## src/rtl/phase_delay_meter.sv

```systemverilog
// Single-shot meter for the delay from a reference PWM rising edge to the next
// rising edge of a delayed copy, plus the reference period, in clk cycles.
module phase_delay_meter #(
  parameter int CTR_W       = 18,
  parameter int SYNC_STAGES = 2
) (
  input  logic             clk,
  input  logic             rst,
  input  logic             ref_in,
  input  logic             sig_in,
  input  logic             start,
  output logic             busy,
  output logic [CTR_W-1:0] delay,
  output logic [CTR_W-1:0] period,
  output logic             valid,
  output logic             err
);

  typedef enum logic [2:0] {IDLE, ARM, MEASURE, PERIOD, DONE} state_t;

  localparam logic [CTR_W-1:0] CTR_MAX = '1;

  state_t             state, state_nxt;
  logic [SYNC_STAGES-1:0] ref_sync, sig_sync;
  logic               ref_prev, sig_prev;
  logic               rise_ref, rise_sig;
  logic [CTR_W-1:0]   cnt, cnt_nxt;
  logic [CTR_W-1:0]   d_q, d_nxt, p_q, p_nxt;
  logic               flag_q, flag_nxt;

  // Both inputs see the same synchronizer depth, so edge-to-edge counts are exact.
  always_ff @(posedge clk or posedge rst) begin
    if (rst) begin
      ref_sync <= '0;
      sig_sync <= '0;
      ref_prev <= 1'b0;
      sig_prev <= 1'b0;
    end else begin
      ref_sync <= {ref_sync[SYNC_STAGES-2:0], ref_in};
      sig_sync <= {sig_sync[SYNC_STAGES-2:0], sig_in};
      ref_prev <= ref_sync[SYNC_STAGES-1];
      sig_prev <= sig_sync[SYNC_STAGES-1];
    end
  end

  assign rise_ref = ref_sync[SYNC_STAGES-1] & ~ref_prev;
  assign rise_sig = sig_sync[SYNC_STAGES-1] & ~sig_prev;

  // Handshake: start is a request sampled only in IDLE; busy covers ARM..PERIOD,
  // and valid is a one-cycle pulse in DONE carrying delay/period/err.
  always_comb begin
    state_nxt = state;
    cnt_nxt   = cnt;
    d_nxt     = d_q;
    p_nxt     = p_q;
    flag_nxt  = flag_q;
    case (state)
      IDLE: begin
        if (start) begin
          state_nxt = ARM;
          cnt_nxt   = '0;
          d_nxt     = '0;
          p_nxt     = '0;
          flag_nxt  = 1'b0;
        end
      end
      ARM: begin
        if (rise_ref) begin
          cnt_nxt = '0;
          if (rise_sig) begin
            d_nxt     = '0;
            state_nxt = PERIOD;
          end else begin
            state_nxt = MEASURE;
          end
        end
      end
      MEASURE: begin
        if (cnt == CTR_MAX) begin
          flag_nxt  = 1'b1;
          d_nxt     = CTR_MAX;
          p_nxt     = CTR_MAX;
          state_nxt = DONE;
        end else begin
          cnt_nxt = cnt + 1'b1;
          // A second ref edge before the sig edge means delay >= period.
          if (rise_ref) begin
            flag_nxt  = 1'b1;
            d_nxt     = '0;
            p_nxt     = cnt + 1'b1;
            state_nxt = DONE;
          end else if (rise_sig) begin
            d_nxt     = cnt + 1'b1;
            state_nxt = PERIOD;
          end
        end
      end
      PERIOD: begin
        if (cnt == CTR_MAX) begin
          flag_nxt  = 1'b1;
          p_nxt     = CTR_MAX;
          state_nxt = DONE;
        end else begin
          cnt_nxt = cnt + 1'b1;
          if (rise_ref) begin
            p_nxt     = cnt + 1'b1;
            state_nxt = DONE;
          end
        end
      end
      DONE:    state_nxt = IDLE;
      default: state_nxt = IDLE;
    endcase
  end

  always_ff @(posedge clk or posedge rst) begin
    if (rst) begin
      state  <= IDLE;
      cnt    <= '0;
      d_q    <= '0;
      p_q    <= '0;
      flag_q <= 1'b0;
      delay  <= '0;
      period <= '0;
      err    <= 1'b0;
      valid  <= 1'b0;
      busy   <= 1'b0;
    end else begin
      state  <= state_nxt;
      cnt    <= cnt_nxt;
      d_q    <= d_nxt;
      p_q    <= p_nxt;
      flag_q <= flag_nxt;
      busy   <= (state_nxt == ARM) || (state_nxt == MEASURE) || (state_nxt == PERIOD);
      valid  <= (state_nxt == DONE);
      if (state_nxt == DONE) begin
        delay  <= d_nxt;
        period <= p_nxt;
        err    <= flag_nxt;
      end
    end
  end

endmodule

```

## config.mk

```make
export PLATFORM = asap7
export DESIGN_NAME = phase_delay_meter
export DESIGN_NICKNAME = d
export VERILOG_FILES = /design/src/rtl/phase_delay_meter.sv
export SDC_FILE = /design/constraint.sdc
export NUM_CORES = 1
export LEC_CHECK = 0
export CORE_MARGIN = 1.5
export CORE_UTILIZATION = 45
export CORNER = BC
export DETAILED_ROUTE_END_ITERATION = 8
export DONT_BUFFER_PORTS = 1
export HOLD_SLACK_MARGIN = 6.0
export PLACE_DENSITY_LB_ADDON = 0.3
export SYNTH_ARGS = -nofsm -noshare
export SYNTH_HDL_FRONTEND = slang
export SYNTH_SLANG_ARGS = --single-unit
export TNS_END_PERCENT = 1
```

## constraint.sdc

```tcl
# times in ps, capacitances in fF
create_clock -name clk -period 610 [get_ports clk]
set_input_delay 30.5 -clock clk [delete_from_list [all_inputs] [get_ports clk]]
set_output_delay 30.5 -clock clk [all_outputs]
set_load 3 [all_outputs]
```

Word-level counts from Yosys, hierarchy flattened
Index checks and enable logic that the tools add are counted.

Output and inout port bits: 39. Logic and storage cells: 65. Bits of input ports: 5. Bits in registers: 103.

Mux-type cells: 29. Equal/unequal tests: 11. Reductions and logical operators: 6. Bitwise operators: 4. $add $sub $neg: 1.

Operators by type and width (number): two-way mux 18 bit (12); one-hot mux 18 bit (3 select lines) (2); one-hot mux 18 bit (2 select lines) (1); two-way mux 3 bit (7); adder 18 x 1 -> 18 bit, second input constant (1); equality test 18 bit, second input constant (1); equality test 3 x 2 -> 1 bit, second input constant (4); one-hot mux 3 bit (4 select lines) (1); equality test 3 x 1 -> 1 bit, second input constant (2); inequality test 2 bit, second input constant (3); two-way mux 1 bit (5); AND reduction 4 bit (1); equality test 3 bit, second input constant (1); zero test 3 bit (1); one-hot mux 1 bit (3 select lines) (1); nonzero test 3 bit (1); bitwise AND 1 bit (2); logical OR 1 bit (2); inverter 1 bit (2); OR reduction 2 bit (1).

Logic depth before layout (Yosys ltp)
Gate-level depths: netlist (run 1).

Depth in word-level cells: 9. Mapped depth: 12. Gate-level depth less buffers: 7.

Least setup slack after synthesis (run 1)
Ideal clock, no wire load.

Kind: flip-flop to flip-flop. From: register cnt[1]. To: register cnt[16]. Slack: 371.4 ps. Path buffers: 3. Library setup time: 14.8 ps. Cell stages (with the launch flop): 10. Data arrival time: 223.8 ps. Clock period less this slack: 238.6 ps. Cells stage by stage: DFFASRHQNx1 -> OR4x1 -> BUFx6f -> NOR2x2 -> AND3x1 -> BUFx3 -> AO21x2 -> BUFx6f -> AO21x1 -> AO21x1.

Cells in the longest elaborated chain, start to end: 3. Elaborated cells between the ends (all ways): 6.

RTL lines: from (decl) (line 27) `logic [CTR_W-1:0] cnt, cnt_nxt;`; from (signal assigned) (line 130) `cnt <= cnt_nxt;`; adder 18 x 1 -> 18 bit / equality test 18 bit (equally long branches); two-way mux 18 bit / inequality test 2 bit (equally long branches); one-hot mux 18 bit (3 select lines) / AND reduction 4 bit (equally long branches).

Several ways; a longest one is shown, not always the timed one. The select of a mux whose other input is x is not followed. A chain may end at the register's enable or synchronous reset.

Worst setup path in the final report (run 1)
From: register cnt[0]. To: register delay[10].

Cells in the longest elaborated chain, start to end: 5. Elaborated cells between the ends (all ways): 10.

RTL lines: adder 18 x 1 -> 18 bit (line 93) `d_nxt = cnt + 1'b1;`; two-way mux 18 bit (line 92) `end else if (rise_sig) begin`; two-way mux 18 bit (line 87) `if (rise_ref) begin`; two-way mux 18 bit (line 79) `if (cnt == CTR_MAX) begin`; one-hot mux 18 bit (3 select lines) (line 57) `case (state)`; to (signal assigned) (line 137) `delay <= d_nxt;`; to (decl) (line 13) `output logic [CTR_W-1:0] delay,`.

Several ways; a longest one is shown, not always the timed one.

==> impl_metrics.json, run 1 <==
{
  "core_area_um2": 149,
  "cts_buffer_depth": 2,
  "clock_latency_ps": 49,
  "drt_pass1_iterations": 4,
  "syn_inst": 470,
  "startpoint_type": "flip-flop",
  "drc": 0,
  "grt_pass1_vias": 4130,
  "drive_above_1_share_pct": 20.0,
  "status": "finished clean",
  "crit_start": "cnt[0]",
  "dieArea_um2": 234,
  "cts_buffers": 9,
  "slowest_stage": "DFFASRHQNx1",
  "cp-end-kind": "flip-flop",
  "reg2reg_to": "delay[10]",
  "die_y_um": 15.3,
  "critPathKind": "flip-flop to flip-flop",
  "power.density_mw_per_mm2": 10400,
  "worst_slew_pin_slew_ps": 140,
  "ys.flop_type": "DFFASRHQNx1",
  "critPathMaxFanout": 35,
  "synthDistinctLibCells": 34,
  "path_buf_inv": 1,
  "drv_cap": 0,
  "setup_viol": 0,
  "slew_violations": 0,
  "yosysMostFrequentCell": "DFFASRHQNx1",
  "timing.hold.worst.class": "input pin to flip-flop",
  "drt_iter0_markers": 150,
  "port_buffers": 0,
  "layout.nets": 554,
  "h-tree-depth": 3,
  "initial_utilization_pct": 45.8,
  "arrival_ps": 389,
  "skew_ps": 3.68,
  "gp_congestion": 0.566,
  "grt_pass1_wl_mm": 2.26,
  "vdd_drop_max_mv": 2.45,
  "routed_wl_mm": 1.43,
  "routed_via_density": 7.26,
  "post-route-period-util_pct": 58.0,
  "cellLeakagePower_uw": 0.0344,
  "syn_area_um2": 68.2,
  "fin_setup_tns_ps": 0,
  "cts_sinks": 86,
  "reg2reg_depth": 7,
  "syn_area_per_cell_um2": 0.145,
  "hold_viol_final": 0,
  "post_drt_wl_per_cell_um": 2.23,
  "ys_top_cells_by_count": "DFFASRHQNx1, INVx1, AO21x1, OA21x2, OR3x1",
  "ys.warnings.count": 1,
  "synthToLayoutAreaGrowth_pct": 9.13,
  "die_x_um": 15.3,
  "grt_usage_pct": 7.71,
  "dp_hpwl_mm": 1.01,
  "ys_top_cells_by_area": "DFFASRHQNx1, OA21x2, AO21x1, INVx1, OR3x1",
  "worstSetupPathDepth": 7,
  "vias": 4673,
  "rows": 45,
  "synth-async-reset-ratio_pct": 100,
  "grt_overflow_total": 0,
  "fin_total_pwr_uw": 777,
  "clockRootBuffer": "BUFx4",
  "cp_slowest_stage_delay_ps": 66,
  "fillers": 801,
  "diodes": 0,
  "fmax_mhz": 2830,
  "grt_max_degree": 52,
  "synth_top_cell_area_share_pct": 47.8,
  "regToRegSetupSlack_ps": 256,
  "cts_setup_buffers": 0,
  "place_area_um2": 71.9,
  "rr_startpoint": "cnt[0]",
  "path_delay_family": "simple AND/OR/NAND/NOR gates",
  "rsz0062_at_grt": "false",
  "required_ps": 645,
  "ant_nets": 0,
  "io_pins": 44,
  "setup.worst_path.end": "delay[10]",
  "cts_tree": "done",
  "crit_chain": "OR4x1, NOR2x2, NAND3x2, AO21x1, INVx3, AND3x1, OR3x1",
  "synth_top_area_cell": "DFFASRHQNx1",
  "fin_crit_ps": 354,
  "synth_seq_cells": 86,
  "slew_headroom_pct": 56.3,
  "cts_resized": 0,
  "clkTransAtPathRegs_ps": 20,
  "final_area_um2": 74.4,
  "ys_seq_area_share_pct": 47.8
}
placed cells by master (no fill, tap or decap), drive strengths merged:
cell type	instances
AND2	22
NOR2	12
OR4	7
NAND3	1
TIEHI	86
AO32	14
BUF	25
MAJ	1
OR2	3
XNOR2	13
OR3	30
AOI21	11
AND4	3
OAI22	7
NAND2	22
AO221	1
OA211	5
AO21	35
OA21	32
OR5	1
AOI22	10
OAI21	21
DFFASRHQN	86
AND3	27
INV	73
AOI221	1
AO22	5
timing repair:
action	in CTS	in global routing
hold buffers	10	1
setup endpoints to repair	0	0
endpoints found under the hold margin	38	3
registers in the layout, indices dropped and copies added (netlist names):
name      flops
cnt          18
d_q          18
delay        18
period       18
state         3
p_q           2
ref_sync      2
sig_sync      2
busy          1
err           1
flag_q        1
ref_prev      1
sig_prev      1
kinds of logic (layout without fill, tap and decap cells):
logic type | after synthesis | in the layout | share of synthesized area [%]
compound gates | 142 | 142 | 23.1
simple gates | 128 | 128 | 17.1
buf+inv | 99 | 98 | 8.66
flops | 86 | 86 | 47.8
xor+xnor | 13 | 13 | 3.06
fa+ha+maj | 1 | 1 | 0.192
other cells | 1 | 86 | 0.0641
routing by layer:
layer  global-route usage (%)  wire length [µm]  vias up
M1                          -                 -     1667
M2                       18.5               544     2632
M3                       14.9               691      340
M4                       2.20               166       34
M5                       2.12                31        0
M6                          0                 0        0
M7                          0                 0        -
area by class of cell:
| class | count | area (µm²) | share of cell area [%] |
|---|---|---|---|
| inverter | 69 | 3.06 | 4.11 |
| timing repair buffer | 13 | 0.977 | 1.31 |
| tap | 90 | 2.62 | 3.53 |
| tie | 86 | 3.76 | 5.05 |
| multi-input combinational | 284 | 29.6 | 39.8 |
| clock inverter | 4 | 0.350 | 0.470 |
| clock buffer | 12 | 1.40 | 1.88 |
| sequential | 86 | 32.6 | 43.8 |
how the worst min path moves through the flow:
stage,from,to,slack [ps],cells after the start
after floorplan,ref_in,ref_sync[0],21,0
after global placement,ref_in,ref_sync[0],21,0
after detailed placement,ref_in,ref_sync[0],21,0
after CTS,rst,flag_q,6,2
after global routing,start,busy,8,3
final,start,busy,11,3
metrics by stage:
stage          worst slack (ps)  util, %  hold slack, ps  std cells
2_1_floorplan               371        -            20.5        555
3_3_place_gp                278     48.3            20.6        617
3_5_place_dp                268     48.3            20.6        617
4_1_cts                     263     49.9            6.49        643
5_1_grt                     244     50.0            7.63        644
6_report                    256     50.0            11.1        644
worst reg2reg max path, stage delays in order, from the launching register on:
cell	delay, ps
DFFASRHQNx1	66
OR4x1	57
NOR2x2	30
NAND3x2	31
AO21x1	60
INVx3	51
AND3x1	33
OR3x1	13
where the power goes:
| group | switching, µW | internal (µW) | leakage (µW) | total (µW) |
|---|---|---|---|---|
| Combinational | 205 | 114 | 0.0236 | 319 |
| Clock | 76.0 | 59.9 | 0.00137 | 136 |
| Sequential | 51.8 | 270 | 0.00940 | 322 |
| Total | 332 | 445 | 0.0344 | 777 |
Note: power is estimated with default switching activity, not from simulation.
==> inputs of run 2 (changes only) <==
--- a/config.mk
+++ b/config.mk
@@ -5,6 +5,7 @@
 export SDC_FILE = /design/constraint.sdc
 export NUM_CORES = 1
 export LEC_CHECK = 0
+export ABC_AREA = 1
 export CORE_MARGIN = 1.5
 export CORE_UTILIZATION = 45
 export CORNER = BC
==> constraint.sdc (replaced) <==
# times in ps, capacitances in fF
create_clock -name clk -period 370 [get_ports clk]
set_input_delay 18.5 -clock clk [delete_from_list [all_inputs] [get_ports clk]]
set_output_delay 18.5 -clock clk [all_outputs]
set_load 3 [all_outputs]
==> run 2 against run 1 <==
Effect of this change: area after synthesis increased by 5.8%; final cell count is 14% higher; critical path type unchanged; global-route usage shrank 1.1 points; largest cell class unchanged; clock-buffer cell count is 1 higher.
==> impl_metrics.json, run 2 <==
{
  "ys_seq_area_share_pct": 46.8,
  "final_area_um2": 80.7,
  "post_drt_wl_per_cell_um": 1.74,
  "vias": 4628,
  "fmax_mhz": 3260,
  "synthAdderAreaFrac_pct": 0,
  "skew_ps": 3.47,
  "worst_slew_pin_slew_ps": 151,
  "synth-xor-area-share_pct": 2.22,
  "cts_resized": 0,
  "grt_usage_pct": 6.61,
  "port_buffers": 0,
  "drt-m2-wl_um": 497,
  "synth_seq_cells": 89,
  "syn_inst": 537,
  "grt_pass1_wl_mm": 2.10,
  "drt_pass1_iterations": 4,
  "dp.cells": 705,
  "gp_congestion": 0.552,
  "drc": 0,
  "cts_sinks": 89,
  "cp-end-kind": "flip-flop",
  "startpoint_type": "flip-flop",
  "syn_area_per_cell_um2": 0.134,
  "vdd_drop_max_mv": 4.01,
  "cts_tree": "done",
  "drt_iter0_markers": 129,
  "mostFrequentLayoutCell": "INVx1",
  "slew_headroom_pct": 52.8,
  "fillers": 850,
  "yosysMostFrequentCell": "INVx1",
  "rsz0062_at_grt": "false",
  "final_util_pct": 51.4,
  "power.density_mw_per_mm2": 15600,
  "synth_top_cell_area_share_pct": 46.8,
  "fin_crit_ps": 307,
  "rows": 46,
  "initial_utilization_pct": 46.0,
  "crit_top_cell": "NOR2x2",
  "ys.flop_type": "DFFASRHQNx1",
  "synthToLayoutAreaGrowth_pct": 11.9,
  "required_ps": 415,
  "synth_comb_area_leader": "compound AO/OA/AOI/OAI gates",
  "status": "finished clean",
  "die_x_um": 15.7,
  "wl_m3_um": 645,
  "post-route-period-util_pct": 83.0,
  "synth-async-reset-ratio_pct": 100,
  "synthSimpleGateAreaFrac_pct": 20.1,
  "final_cell_mix": "INVx1, DFFASRHQNx1, TIEHIx1",
  "ys_top_cells_by_area": "DFFASRHQNx1, NOR2x1, AOI21x1, AO21x1, INVx1",
  "synthDistinctLibCells": 20,
  "core_area_um2": 157,
  "die_y_um": 15.7,
  "slew_violations": 0,
  "ant_nets": 0,
  "io_pins": 44,
  "drv_cap": 0,
  "h-tree-depth": 3,
  "hold_viol_final": 0,
  "fin_setup_tns_ps": 0,
  "layout.nets": 642,
  "syn_area_um2": 72.1,
  "synth_top_area_cell": "DFFASRHQNx1",
  "grt_max_degree": 90,
  "instances_no_fill": 734,
  "grt_pass1_vias": 4223,
  "grt_overflow_total": 0,
  "cts_buffer_depth": 2,
  "place_area_um2": 77.9,
  "clockRootBuffer": "BUFx4",
  "diodes": 0,
  "synth_compound_area_share_pct": 22.2,
  "cellLeakagePower_uw": 0.0365,
  "routed_wl_mm": 1.28,
  "routed_via_density": 6.31,
  "slowest_stage": "DFFASRHQNx1",
  "dp_hpwl_um": 956,
  "dieArea_um2": 245,
  "ys_top_cells_by_count": "INVx1, DFFASRHQNx1, NOR2x1, AOI21x1, AO21x1",
  "ys.warnings.count": 1,
  "crit_chain": "NOR2x1, NAND2x1, NOR2x2, NAND2x2, NOR2x2, NOR2x2, NOR2x2, BUFx3, NAND2x1, OAI21x1",
  "arrival_ps": 352,
  "critPathMaxFanout": 27,
  "setup_viol": 0,
  "critPathKind": "flip-flop to flip-flop",
  "cts_buffers": 9,
  "clkTransAtPathRegs_ps": 20,
  "drive_above_1_share_pct": 12.8,
  "timing.hold.worst.class": "input pin to async pin",
  "cp_slowest_stage_delay_ps": 57,
  "clock_latency_ps": 49,
  "routed-wl-m4_um": 96
}
run 2: cell types whose count changed in the layout (fill, tap and decap cells not counted), moves of 12 or more:
cell     previous run  this run
AOI21x1            11        55
NOR2x1             11        84
OR3x1              29         3
OA21x2             32         2
AND3x1             27        10
AO32x1             14         1
XNOR2x2            13         0
INVx1              67       106
OAI21x1            21        33
AO21x1             34        54
run 2: worst paths after layout:
kind | from | to | slack (ps) | depth (start not counted)
setup / recovery | cnt[4] | period[12] | 63 | 10
hold / removal | rst | sig_sync[0] | 2 | 4
setup reg to reg | cnt[4] | period[12] | 63 | 10
hold reg to reg | ref_sync[0] | ref_sync[1] | 32 | 1
max in group asynchronous | rst | period[14] | 324 | 4
min in group clk | start | state[0] | 12 | 5
run 2: kinds of logic after synthesis:
logic type	Yosys count
buf+inv	127
xor+xnor	10
flops	89
other cells	1
compound gates	150
simple gates	160
run 2: where the power goes:
part / switching [µW] / internal, µW / total, µW
combinational: 392 / 162 / 554
clock: 124 / 115 / 239
sequential: 53.2 / 413 / 466
total: 569 / 689 / 1260
run 2: final cells by class:
cell class | instances | area [µm²] | share of cell area [%]
clock buffer | 13 | 1.63 | 2.02
clock inverter | 3 | 0.248 | 0.307
inverter | 107 | 4.69 | 5.82
multi-input combinational | 320 | 32.1 | 39.8
sequential | 89 | 33.7 | 41.8
tap | 92 | 2.68 | 3.32
tie | 89 | 3.89 | 4.82
timing repair buffer | 21 | 1.71 | 2.11
run 2: worst max-delay path: cells and delay by family, from the launching register on:
| family | cells | cell delay [ps] |
|---|---|---|
| flops | 1 | 57 |
| simple gates | 8 | 182 |
| compound gates | 1 | 10 |
| buf+inv | 1 | 41 |
run 2: layer usage:
layer  vias up  part of all wire, %  track usage [%]
M7           -                    0                0
M6           0                    0                0
M5           0                  3.0             2.06
M4          42                  7.5             1.73
M3         207                   50             13.3
M2        2611                   39             15.1
M1        1768                    -                -
run 2: per-stage QoR:
stage	hold WS, ps	total power (µW)	setup WS (ps)
after CTS	9.57	1270	66.1
after global placement	8.60	1020	76.8
final	2.32	1260	62.9
after global routing	7.21	1310	52.3
after detailed placement	8.60	1030	68.6
after floorplan	8.53	976	117
run 2: repair_timing:
| item | 4_1_cts | 5_1_grt |
|---|---|---|
| setup endpoints to repair | 0 | 0 |
| setup buffers | 0 | 0 |
| endpoints found under the hold margin | 93 | 0 |
| hold buffers | 13 | 0 |
==> inputs of run 3 (changes only) <==
==> constraint.sdc (replaced) <==
# times in ps, capacitances in fF
create_clock -name clk -period 268 [get_ports clk]
set_input_delay 13.4 -clock clk [delete_from_list [all_inputs] [get_ports clk]]
set_output_delay 13.4 -clock clk [all_outputs]
set_load 3 [all_outputs]
==> run 3 against run 2 <==
Effect of this change: utilization rose by 0.94 points; clock power is 36% higher; clock-buffer cell count down 2; cell area grew 1.8%; critical path type unchanged; critical endpoint is now delay[3]; largest power group unchanged.
==> impl_metrics.json, run 3 (synthesis results as in run 2) <==
{
  "status": "finished clean",
  "hold_path_depth": 5,
  "mostFrequentLayoutCell": "INVx1",
  "internal-power_uw": 954,
  "swShare_pct": 45.7,
  "fillers": 833,
  "power.density_mw_per_mm2": 21400,
  "drc": 0,
  "worstHoldStart": "sig_in",
  "cellLeakagePower_uw": 0.0381,
  "grt_max_degree": 78,
  "reg2reg_to": "delay[3]",
  "die_y_um": 15.7,
  "setup_viol": 0,
  "final_cell_mix": "INVx1, DFFASRHQNx1, TIEHIx1",
  "core_area_um2": 157,
  "grt_overflow_total": 0,
  "clock_latency_ps": 50,
  "routed_via_density": 6.31,
  "crit_start": "cnt[0]",
  "place_area_um2": 78.7,
  "drive_above_1_share_pct": 15.0,
  "vias": 4740,
  "drt_pass1_iterations": 3,
  "setup.worst_path.end": "delay[3]",
  "dp_hpwl_um": 973,
  "initial_utilization_pct": 46.0,
  "fmax_mhz": 3920,
  "cts_buffers": 9,
  "skew_ps": 3.60,
  "timing.hold.worst.class": "input pin to flip-flop",
  "critPathMaxFanout": 19,
  "clockRootBuffer": "BUFx4",
  "rows": 46,
  "worst_slew_pin_slew_ps": 160,
  "cts_sinks": 89,
  "rsz0062_at_grt": "false",
  "setup_slack_ps": 12.9,
  "slew_headroom_pct": 49.9,
  "instances_no_fill": 751,
  "dp.cells": 714,
  "h-tree-depth": 3,
  "synthToLayoutAreaGrowth_pct": 13.9,
  "diodes": 0,
  "seq_power_share_pct": 36.5,
  "arrival_ps": 299,
  "gp_congestion": 0.540,
  "fin_total_pwr_uw": 1760,
  "slew_violations": 0,
  "final_area_um2": 82.2,
  "fin_setup_tns_ps": 0,
  "clkPwrFrac_pct": 18.4,
  "cp-end-kind": "flip-flop",
  "rr_startpoint": "cnt[0]",
  "port_buffers": 0,
  "drv_cap": 0,
  "clkTransAtPathRegs_ps": 21,
  "hold_viol_final": 0,
  "regToRegSetupSlack_ps": 13,
  "grt_pass1_wl_mm": 2.17,
  "drt_iter0_markers": 179,
  "post-route-period-util_pct": 95.2,
  "ant_nets": 0,
  "reg2reg_depth": 10,
  "vdd_drop_max_mv": 4.79,
  "cts_buffer_depth": 2,
  "grt_pass1_vias": 4372,
  "cts_tree": "done",
  "dieArea_um2": 245,
  "grt_usage_pct": 6.86,
  "startpoint_type": "flip-flop",
  "routed_wl_mm": 1.32,
  "fin_crit_ps": 255,
  "pre_cts_ws_ps": -1.56,
  "required_ps": 311,
  "io_pins": 44,
  "layout.nets": 659,
  "die_x_um": 15.7,
  "critPathKind": "flip-flop to flip-flop",
  "post_drt_wl_per_cell_um": 1.75,
  "comb_power_share_pct": 45.1,
  "power.switching_uw": 803
}
## run 3: cell count changes in the layout (fill, tap and decap cells not counted)
cell / change
BUFx2: +4
BUFx4f: +2
INVx4: +3
BUFx6f: +1
BUFx8: -1
INVx3: -1
BUFx3: +9
## run 3: layout make-up
cell class / instances / area [µm²] / area share, %
Tap cell: 92 / 2.68 / 3.26
Tie cell: 89 / 3.89 / 4.74
Clock buffer: 11 / 1.39 / 1.69
Clock inverter: 5 / 0.437 / 0.532
Timing Repair Buffer: 38 / 3.24 / 3.94
Multi-Input combinational cell: 320 / 32.1 / 39.1
Inverter: 107 / 4.69 / 5.71
Sequential cell: 89 / 33.7 / 41.1
## run 3: power groups by stage
stage | Sequential (µW) | Combinational, µW | Clock, µW
3_3_place_gp | 654 | 773 | 0
3_5_place_dp | 655 | 782 | 0
5_1_grt | 648 | 837 | 344
6_report | 641 | 792 | 324
2_1_floorplan | 649 | 698 | 0
4_1_cts | 643 | 793 | 328
## run 3: routing by layer
layer / vias up / wire (µm) / GRT usage, %
M5: 0 / 47 / 2.62
M2: 2679 / 497 / 15.8
M7: - / 0 / 0
M4: 43 / 119 / 1.70
M3: 216 / 650 / 13.5
M1: 1802 / - / -
M6: 0 / 0 / 0
## run 3: repair_timing
action                                  CTS  global route
hold buffers                             17             1
setup buffers                             0             3
endpoints found under the hold margin    93             1
gates resized for setup                   2             0
endpoints found under the setup margin    4            31
## run 3: how the worst min path moves through the flow
| stage | endpoint | slack, ps |
|---|---|---|
| 2_1_floorplan | ref_sync[0] | 3 |
| 3_3_place_gp | sig_sync[0] | 3 |
| 3_5_place_dp | ref_sync[0] | 3 |
| 4_1_cts | sig_sync[0] | 6 |
| 5_1_grt | sig_sync[0] | 7 |
| 6_report | sig_sync[0] | 9 |
## run 3: per-stage QoR
step / utilization (%) / hold slack (ps)
after CTS: 52.2 / 6.48
after detailed placement: 50.2 / 3.49
after global routing: 52.4 / 6.98
after floorplan: - / 3.43
after global placement: 50.2 / 3.49
final: 52.4 / 8.77
## run 3: worst max-delay path, stage by stage (launching register included)
cell	delay (ps)
DFFASRHQNx1	54
NOR2x2	18
NAND2x2	20
NOR2x2	19
NAND2x2	20
NOR2x2	18
INVx1	28
BUFx6f	27
NAND2x1	11
AOI22x1	15
AOI21x1	9
